==> src/rtl/egress_pkt_rx_pkg.sv <==
//------------------------------------------------------------------------------
// Module : egress_pkt_rx_pkg
// Brief  : Shared FSM states, header field layout and counter helpers.
// Rev    : 1.0  initial release
//------------------------------------------------------------------------------
`default_nettype none

package egress_pkt_rx_pkg;

    typedef enum logic [1:0] {
        ST_IDLE  = 2'd0,
        ST_HDR   = 2'd1,
        ST_BODY  = 2'd2,
        ST_DRAIN = 2'd3
    } rx_state_t;

    localparam int c_DST_LSB = 0;
    localparam int c_DST_W   = 4;
    localparam int c_PRI_LSB = 4;
    localparam int c_PRI_W   = 3;
    localparam int c_LEN_LSB = 7;
    localparam int c_LEN_W   = 8;
    localparam int c_CNT_W   = 16;

    // Saturating add used by the statistics counters.
    function automatic logic [c_CNT_W-1:0] sat_add(input logic [c_CNT_W-1:0] a,
                                                   input logic [1:0]         inc);
        logic [c_CNT_W:0] w_sum;
        w_sum = {1'b0, a} + {{(c_CNT_W-1){1'b0}}, inc};
        return w_sum[c_CNT_W] ? '1 : w_sum[c_CNT_W-1:0];
    endfunction

endpackage

`default_nettype wire

==> src/rtl/egress_beat_fifo.sv <==
//------------------------------------------------------------------------------
// Module : egress_beat_fifo
// Brief  : First-word-fall-through beat buffer with full/empty/free-count.
// Rev    : 1.0  initial release
//------------------------------------------------------------------------------
`default_nettype none

module egress_beat_fifo #(
    parameter int WIDTH = 65,
    parameter int DEPTH = 32
) (
    input  logic                   clk,
    input  logic                   rst_n,
    input  logic                   i_push,
    input  logic [WIDTH-1:0]       i_data,
    input  logic                   i_pop,
    output logic [WIDTH-1:0]       o_data,
    output logic                   o_full,
    output logic                   o_empty,
    output logic [$clog2(DEPTH):0] o_free
);

    localparam int              c_AW    = $clog2(DEPTH);
    localparam logic [c_AW:0]   c_DEPTH = DEPTH[c_AW:0];

    logic [WIDTH-1:0] r_mem [DEPTH];
    logic [c_AW-1:0]  r_wr_ptr;
    logic [c_AW-1:0]  r_rd_ptr;
    logic [c_AW:0]    r_count;
    logic             w_wr;
    logic             w_rd;

    assign o_empty = (r_count == '0);
    assign o_full  = (r_count == c_DEPTH);
    assign o_free  = c_DEPTH - r_count;

    // A pop in the same cycle frees the slot the push needs.
    assign w_wr = i_push && (!o_full || i_pop);
    assign w_rd = i_pop && !o_empty;

    assign o_data = o_empty ? '0 : r_mem[r_rd_ptr];

    always_ff @(posedge clk or negedge rst_n) begin
        if (!rst_n) begin
            r_wr_ptr <= '0;
            r_rd_ptr <= '0;
            r_count  <= '0;
        end else begin
            if (w_wr) r_wr_ptr <= r_wr_ptr + 1'b1;
            if (w_rd) r_rd_ptr <= r_rd_ptr + 1'b1;
            case ({w_wr, w_rd})
                2'b10:   r_count <= r_count + 1'b1;
                2'b01:   r_count <= r_count - 1'b1;
                default: r_count <= r_count;
            endcase
        end
    end

    always_ff @(posedge clk) begin
        if (w_wr) r_mem[r_wr_ptr] <= i_data;
    end

endmodule

`default_nettype wire

==> src/rtl/egress_pkt_rx.sv <==
//------------------------------------------------------------------------------
// Module : egress_pkt_rx
// Brief  : Switch egress packet receiver: header checks, beat buffering, stats.
//          Macro EGRESS_RX_CHECK_EN enables header destination/length checks.
// Rev    : 1.0  initial release
//------------------------------------------------------------------------------
`default_nettype none

module egress_pkt_rx
    import egress_pkt_rx_pkg::*;
#(
    parameter int DATA_WIDTH = 64,
    parameter int PORT_ID    = 0,
    parameter int FIFO_DEPTH = 32
) (
    input  logic                  clk,
    input  logic                  rst,
    input  logic                  rd_sop,
    input  logic                  rd_eop,
    input  logic                  rd_vld,
    input  logic [DATA_WIDTH-1:0] rd_data,
    output logic                  ready,
    output logic                  out_vld,
    output logic [DATA_WIDTH-1:0] out_data,
    output logic                  out_last,
    input  logic                  out_rdy,
    output logic [c_CNT_W-1:0]    pkt_cnt,
    output logic [c_CNT_W-1:0]    err_cnt,
    output logic                  err_dst,
    output logic                  err_len,
    output logic                  ovf
);

    localparam int c_FW = $clog2(FIFO_DEPTH) + 1;

    // Unsupported parameter sets show up as this scope in the elaborated tree.
    if (PORT_ID > 15 || FIFO_DEPTH < 2 || (FIFO_DEPTH & (FIFO_DEPTH - 1)) != 0) begin : g_bad_params
    end

    rx_state_t          r_state;
    rx_state_t          w_state_nxt;
    logic               w_in_pkt;
    logic               w_abort;
    logic               w_beat;
    logic               w_stray;
    logic               w_push;
    logic               w_pop;
    logic               w_drop;
    logic               w_full;
    logic               w_empty;
    logic [c_FW-1:0]    w_free;
    logic [c_FW-1:0]    w_free_nxt;
    logic               w_dst_err;
    logic               w_len_err;
    logic               w_len_flag;
    logic [1:0]         w_err_inc;
    logic               r_ready;
    logic [c_CNT_W-1:0] r_pkt_cnt;
    logic [c_CNT_W-1:0] r_err_cnt;
    logic               r_err_dst;
    logic               r_err_len;
    logic               r_ovf;

    assign w_in_pkt = (r_state == ST_HDR) || (r_state == ST_BODY);
    assign w_abort  = rd_sop && w_in_pkt;
    assign w_beat   = rd_vld && w_in_pkt && !rd_sop;
    assign w_stray  = rd_vld && !w_in_pkt;
    assign w_pop    = out_vld && out_rdy;
    assign w_push   = w_beat && (!w_full || w_pop);
    assign w_drop   = w_beat && !w_push;

    always_ff @(posedge clk or negedge rst) begin
        if (!rst) r_state <= ST_IDLE;
        else      r_state <= w_state_nxt;
    end

    always_comb begin
        w_state_nxt = r_state;
        case (r_state)
            ST_IDLE:  if (rd_sop) w_state_nxt = ST_HDR;
            ST_HDR: begin
                if (rd_sop)      w_state_nxt = ST_HDR;
                else if (rd_vld) w_state_nxt = rd_eop ? ST_DRAIN : ST_BODY;
            end
            ST_BODY: begin
                if (rd_sop)                w_state_nxt = ST_HDR;
                else if (rd_vld && rd_eop) w_state_nxt = ST_DRAIN;
            end
            // A sop landing right after eop starts the next packet instead of being lost.
            ST_DRAIN: w_state_nxt = rd_sop ? ST_HDR : ST_IDLE;
            default:  w_state_nxt = ST_IDLE;
        endcase
    end

`ifdef EGRESS_RX_CHECK_EN
    localparam logic [c_DST_W-1:0] c_PORT_ID = c_DST_W'(PORT_ID);

    logic               w_hdr_beat;
    logic [c_DST_W-1:0] w_hdr_dst;
    logic [c_LEN_W-1:0] w_hdr_len;
    logic [c_LEN_W-1:0] r_len;
    logic [c_LEN_W:0]   r_beat_cnt;
    logic [c_LEN_W:0]   w_cnt_inc;

    assign w_hdr_beat = w_beat && (r_state == ST_HDR);
    assign w_hdr_dst  = rd_data[c_DST_LSB +: c_DST_W];
    assign w_hdr_len  = rd_data[c_LEN_LSB +: c_LEN_W];
    assign w_cnt_inc  = (&r_beat_cnt) ? r_beat_cnt : r_beat_cnt + 1'b1;

    // Dropped payload beats still count so overflow does not look like a length error.
    always_ff @(posedge clk or negedge rst) begin
        if (!rst) begin
            r_len      <= '0;
            r_beat_cnt <= '0;
        end else if (w_hdr_beat) begin
            r_len      <= w_hdr_len;
            r_beat_cnt <= '0;
        end else if (w_beat) begin
            r_beat_cnt <= w_cnt_inc;
        end
    end

    assign w_dst_err  = w_hdr_beat && (w_hdr_dst != c_PORT_ID);
    assign w_len_err  = w_beat && rd_eop &&
                        ((r_state == ST_HDR) ? (w_hdr_len != '0)
                                             : (w_cnt_inc != {1'b0, r_len}));
    assign w_len_flag = w_len_err || w_abort;
`else
    assign w_dst_err  = 1'b0;
    assign w_len_err  = 1'b0;
    assign w_len_flag = 1'b0;
`endif

    assign w_err_inc = 2'(w_abort) + 2'(w_drop) + 2'(w_stray)
                     + 2'(w_dst_err) + 2'(w_len_err);

    assign w_free_nxt = w_free + c_FW'(w_pop) - c_FW'(w_push);

    always_ff @(posedge clk or negedge rst) begin
        if (!rst) begin
            r_ready   <= 1'b0;
            r_pkt_cnt <= '0;
            r_err_cnt <= '0;
            r_err_dst <= 1'b0;
            r_err_len <= 1'b0;
            r_ovf     <= 1'b0;
        end else begin
            r_ready   <= (w_free_nxt >= c_FW'(2));
            r_pkt_cnt <= (w_push && rd_eop) ? sat_add(r_pkt_cnt, 2'd1) : r_pkt_cnt;
            r_err_cnt <= sat_add(r_err_cnt, w_err_inc);
            if (w_dst_err)  r_err_dst <= 1'b1;
            if (w_len_flag) r_err_len <= 1'b1;
            if (w_drop)     r_ovf     <= 1'b1;
        end
    end

    egress_beat_fifo #(
        .WIDTH (DATA_WIDTH + 1),
        .DEPTH (FIFO_DEPTH)
    ) u_fifo (
        .clk     (clk),
        .rst_n   (rst),
        .i_push  (w_push),
        .i_data  ({rd_eop, rd_data}),
        .i_pop   (w_pop),
        .o_data  ({out_last, out_data}),
        .o_full  (w_full),
        .o_empty (w_empty),
        .o_free  (w_free)
    );

    assign out_vld = !w_empty;
    assign ready   = r_ready;
    assign pkt_cnt = r_pkt_cnt;
    assign err_cnt = r_err_cnt;
    assign err_dst = r_err_dst;
    assign err_len = r_err_len;
    assign ovf     = r_ovf;

endmodule

`default_nettype wire
==> config.mk <==
export PLATFORM = asap7
export DESIGN_NAME = egress_pkt_rx
export DESIGN_NICKNAME = d
export VERILOG_FILES = /design/src/rtl/egress_pkt_rx_pkg.sv /design/src/rtl/egress_beat_fifo.sv /design/src/rtl/egress_pkt_rx.sv
export SDC_FILE = /design/constraint.sdc
export NUM_CORES = 2
export LEC_CHECK = 0
export BUFFER_PORTS_ARGS = -buffer_cell BUFx2_ASAP7_75t_R
export CORE_UTILIZATION = 57
export CORNER = BC
export DETAILED_ROUTE_END_ITERATION = 8
export GPL_ROUTABILITY_DRIVEN = 0
export PLACE_DENSITY = 0.77
export SLEW_MARGIN = 20
export SYNTH_ARGS = -nofsm -noshare
export SYNTH_HDL_FRONTEND = slang
export SYNTH_SLANG_ARGS = --single-unit
export TNS_END_PERCENT = 100
==> constraint.sdc <==
# times in ps, capacitances in fF
create_clock -name clk -period 420 [get_ports clk]
set_input_delay 21 -clock clk [delete_from_list [all_inputs] [get_ports clk]]
set_output_delay 21 -clock clk [all_outputs]
set_load 0.5 [all_outputs]
==> results.txt <==
The tools report the total routing resource utilization after global routing as 0.144. The post-route clock period utilization came out at 1.02. In the post-synthesis netlist, the biggest area contributors are DFFHQNx1_ASAP7_75t_R 43%, NAND2x1_ASAP7_75t_R 9.8%, AO21x1_ASAP7_75t_R 9.2%. The number of unique standard cell types used by synthesis is 40, and the vertical die dimension is 52.0 um.

The cell count after synthesis came out at 10900. The internal portion of the total power is 23.6 mW. For the power share of the sequential group, the log shows 0.414. The cell type with the largest total area after synthesis was DFFHQNx1_ASAP7_75t_R. The area of the die was 0.00270 mm^2.

Detailed placement finished with a half-perimeter wire length of 20100 um. The switching power as a share of total power works out to 0.301. TritonCTS built the clock tree. For the global-route congestion overflow total, the log shows 0.

Highest achievable clock rate: 2330 MHz. The total placed cells including tap cells came out at 10900. The floorplan step defined a core boundary enclosing 0.00248 mm^2. Dividing the detail-routed via count by the number of cells gives 8.58. The average instance in the mapped netlist occupies 0.131 um^2. The measured slew at the worst slew-check pin was 244 ps. Between clock sinks in the finished design, the worst skew comes to 16.5 ps. The worst IR drop on VDD is 12.1 mV, and the minimum clock period after layout is 430 ps. The highest layer touched by signal routing is M7.

The tools report the worst hold slack across all endpoints as 16.4 ps. The synthesized netlist occupies a cell area of 0.00142 mm^2. The count of warnings emitted by yosys was 1.

Leading cell type in the layout, fill and taps excluded: DFFHQNx1_ASAP7_75t_R. The tools report the iteration count of the initial detailed-routing pass as 6. 172 I/O pins were placed. The count of buffers added on input and output ports is 169. Setup repair after global routing left no endpoint under its margin. The logs give 3 for the number of buffers between clock root and the deepest sink and 33.8 mW for the total power. The first global-routing pass estimated 49900 um of wire.

The finished layout holds 11500 standard cells, fillers aside. The clock-pin transition on the worst setup and hold timing paths is 18 ps, and the clock sink count is 2132. The run gives 1000 nW as the reported leakage power. The share of the yosys chip area belonging to registers is 0.440, and the fraction of layout cells with a size suffix above 1 is 0.326. The layout overhead on the synthesized area came out at 5.16%.

At the worst endpoint, the required time is 399 ps. Clock tree synthesis inserted a total of 107 buffers. The via count of the first global-routing pass came out at 87500.

The analysis attributes to net switching a power of 10.2 mW. The die is 52.0 um wide. The logs give 4640 um for the M4 wire length and 184 for the floorplan row count. The routed wire length per instance came out at 2.93 um. For this run, design rule violations remaining after detail routing come to 0. Setup violations remaining at the end of the flow were counted as 8.

CTS placed an instance of BUFx16f_ASAP7_75t_R at the clock tree root. The placed instances occupy a cell area of 0.00140 mm^2. The number of nets at the end of the flow was 11000. The number of antenna diodes in the final layout is 0. In the final routing, the length of wire on M2 measures 12100 um. The tool flagged a number of max-cap violations equal to 0. The total power divided by cell area came out at 22600 mW/mm^2. The flow ran to the end, but the final reports show violations. The run gives 0.374 as the share of total power in combinational logic. After detailed routing, the M3 layer carries 16300 um of wire. Share of the synthesized area in the top cell type: 0.426. The tools report the pre-CTS setup slack as 6.49 ps. The checks that failed: negative setup slack. The post-layout worst setup margin is -9.97 ps. STA classifies the critical path endpoint as a primary output. In this run the remaining antenna-violating nets after routing total 0. The run gives 91 as the largest net degree at the start of global routing.

The arrival time of data at the critical path endpoint is 409 ps, and the relative contribution of the clock network to total power is 0.211. The headroom to the max-slew limit is 0.238. The critical path class was reg -> out. For this block, the via count after detailed routing is 98600. For the effective utilization at floorplan, the log shows 0.574.

Register bit total from synthesis: 2132. The max-slew violation count came out at 0. The peak fanout along the critical path works out to 61. For this block, the initial DRC count from the detailed router was 2990.

Leaving out fill and tap cells, the most frequent cells in the layout are 2080 x DFFHQNx1_ASAP7_75t_R, 1588 x NAND2x1_ASAP7_75t_R, 1503 x AO21x1_ASAP7_75t_R, 1119 x OA21x2_ASAP7_75t_R, 980 x NOR2x1_ASAP7_75t_R. With fillers left out, the area of the finished cells amounts to 0.00150 mm^2. The worst setup path is launched from a register. Count of endpoints failing hold in the final timing report: 0.

The tools report the number of H-tree branching levels as 3. After detailed routing, the total wire length is 33700 um. The worst hold path belongs to the class in -> reg. The clock network latency to the later pin of the worst-skew pair was 91 ps.
-- repair_timing --
action / 4_1_cts / 5_1_grt
setup buffers: 6 / 5
pin swaps: 1 / 15
gates cloned: 1 / 0
hold endpoints to repair: 2159 / 0
hold buffers: 409 / 0
resized for setup: 1 / 7
setup endpoints to repair: 31 / 37
-- metrics by stage --
| stage | utilization | TNS (ps) |
|---|---|---|
| floorplan | - | 0 |
| global placement | 0.565 | 0 |
| detailed placement | 0.565 | 0 |
| CTS | 0.603 | 0 |
| global route | 0.603 | 0 |
| finish | 0.603 | -48.5 |
-- layer usage --
metal	up-vias	GRT usage
M4	457	0.0307
M5	4	0.0203
M2	54500	0.353
M1	36500	-
M7	-	0.000345
M6	4	0
M3	7200	0.296
-- Yosys cell counts (all sizes together) --
library cell / number
DFFHQN: 2080
NAND2: 1594
AO21: 1503
OA21: 1119
BUF: 1084
NOR2: 984
INV: 638
AND2: 540
OA211: 522
AO221: 130
AO22: 130
OA33: 130
OR3: 90
AO32: 67
OAI22: 65
DFFASRHQN: 52
OR4: 26
OAI21: 21
AND3: 20
AND4: 18
OR2: 18
XNOR2: 16
OR5: 14
FA: 4
AOI21: 3
AND5: 2
AO211: 1
MAJ: 1
NAND3: 1
TIEHI: 1
TIELO: 1
XOR2: 1
-- power groups by stage --
stage / registers [mW] / clock network, mW / logic [mW]
2_1_floorplan: 14.1 / 0 / 10.6
3_3_place_gp: 14.2 / 0 / 12.2
3_5_place_dp: 14.3 / 0 / 12.2
4_1_cts: 14.0 / 7.13 / 12.5
5_1_grt: 14.1 / 7.35 / 13.1
6_report: 14.0 / 7.14 / 12.6
-- flip-flops by register name, indices dropped and copies added, names as in the netlist --
register and cells:
u_fifo.r_rd_ptr 5, ovf 1, r_state 2, err_cnt 16
u_fifo.r_count 6, u_fifo.r_mem 2080, ready 1, pkt_cnt 16
u_fifo.r_wr_ptr 5
-- worst max-delay path, cell delays in order, from the launching register on --
cell and delay, ps:
DFFASRHQNx1_ASAP7_75t_R 47, BUFx3_ASAP7_75t_R 18, BUFx6f_ASAP7_75t_R 16, BUFx4f_ASAP7_75t_R 43, OA211x2_ASAP7_75t_R 52, OA33x2_ASAP7_75t_R 31
AO32x1_ASAP7_75t_R 26, BUFx2_ASAP7_75t_R 15
-- kinds of logic after synthesis --
| group | count (synthesis) | share of synthesized area |
|---|---|---|
| other | 2 | 0.0000614 |
| buffers and inverters | 1722 | 0.0852 |
| flip-flops | 2132 | 0.440 |
| XOR/XNOR | 17 | 0.00193 |
| AO/OA/AOI/OAI | 3691 | 0.268 |
| adder cells (fa/ha/maj) | 5 | 0.000666 |
| AND/OR/NAND/NOR | 3307 | 0.204 |
-- final timing paths --
| path | startpoint | endpoint | slack (ps) | depth (start not counted) |
|---|---|---|---|---|
| max | u_fifo.r_rd_ptr[1] | out_data[41] | -10 | 7 |
| min | rd_data[53] | u_fifo.r_mem[31][53] | 16 | 7 |
| min in group asynchronous | rst | pkt_cnt[13] | 19 | 6 |
| max in group asynchronous | rst | u_fifo.r_rd_ptr[1] | 350 | 6 |
| max reg2reg | r_state[1] | err_cnt[2] | 15 | 11 |
| min reg2reg | u_fifo.r_mem[16][19] | u_fifo.r_mem[16][19] | 37 | 1 |
-- final cells by class --
cell class | count | area (um^2)
tap | 461 | 13.4
tie | 54 | 2.36
clock buffer | 164 | 59.9
multi-input combinational | 7021 | 678
sequential | 2132 | 626
inverter | 638 | 28.0
timing repair buffer | 998 | 86.2
fill | 11900 | 984
clock inverter | 35 | 3.56
(Power assumes the default switching activity.)
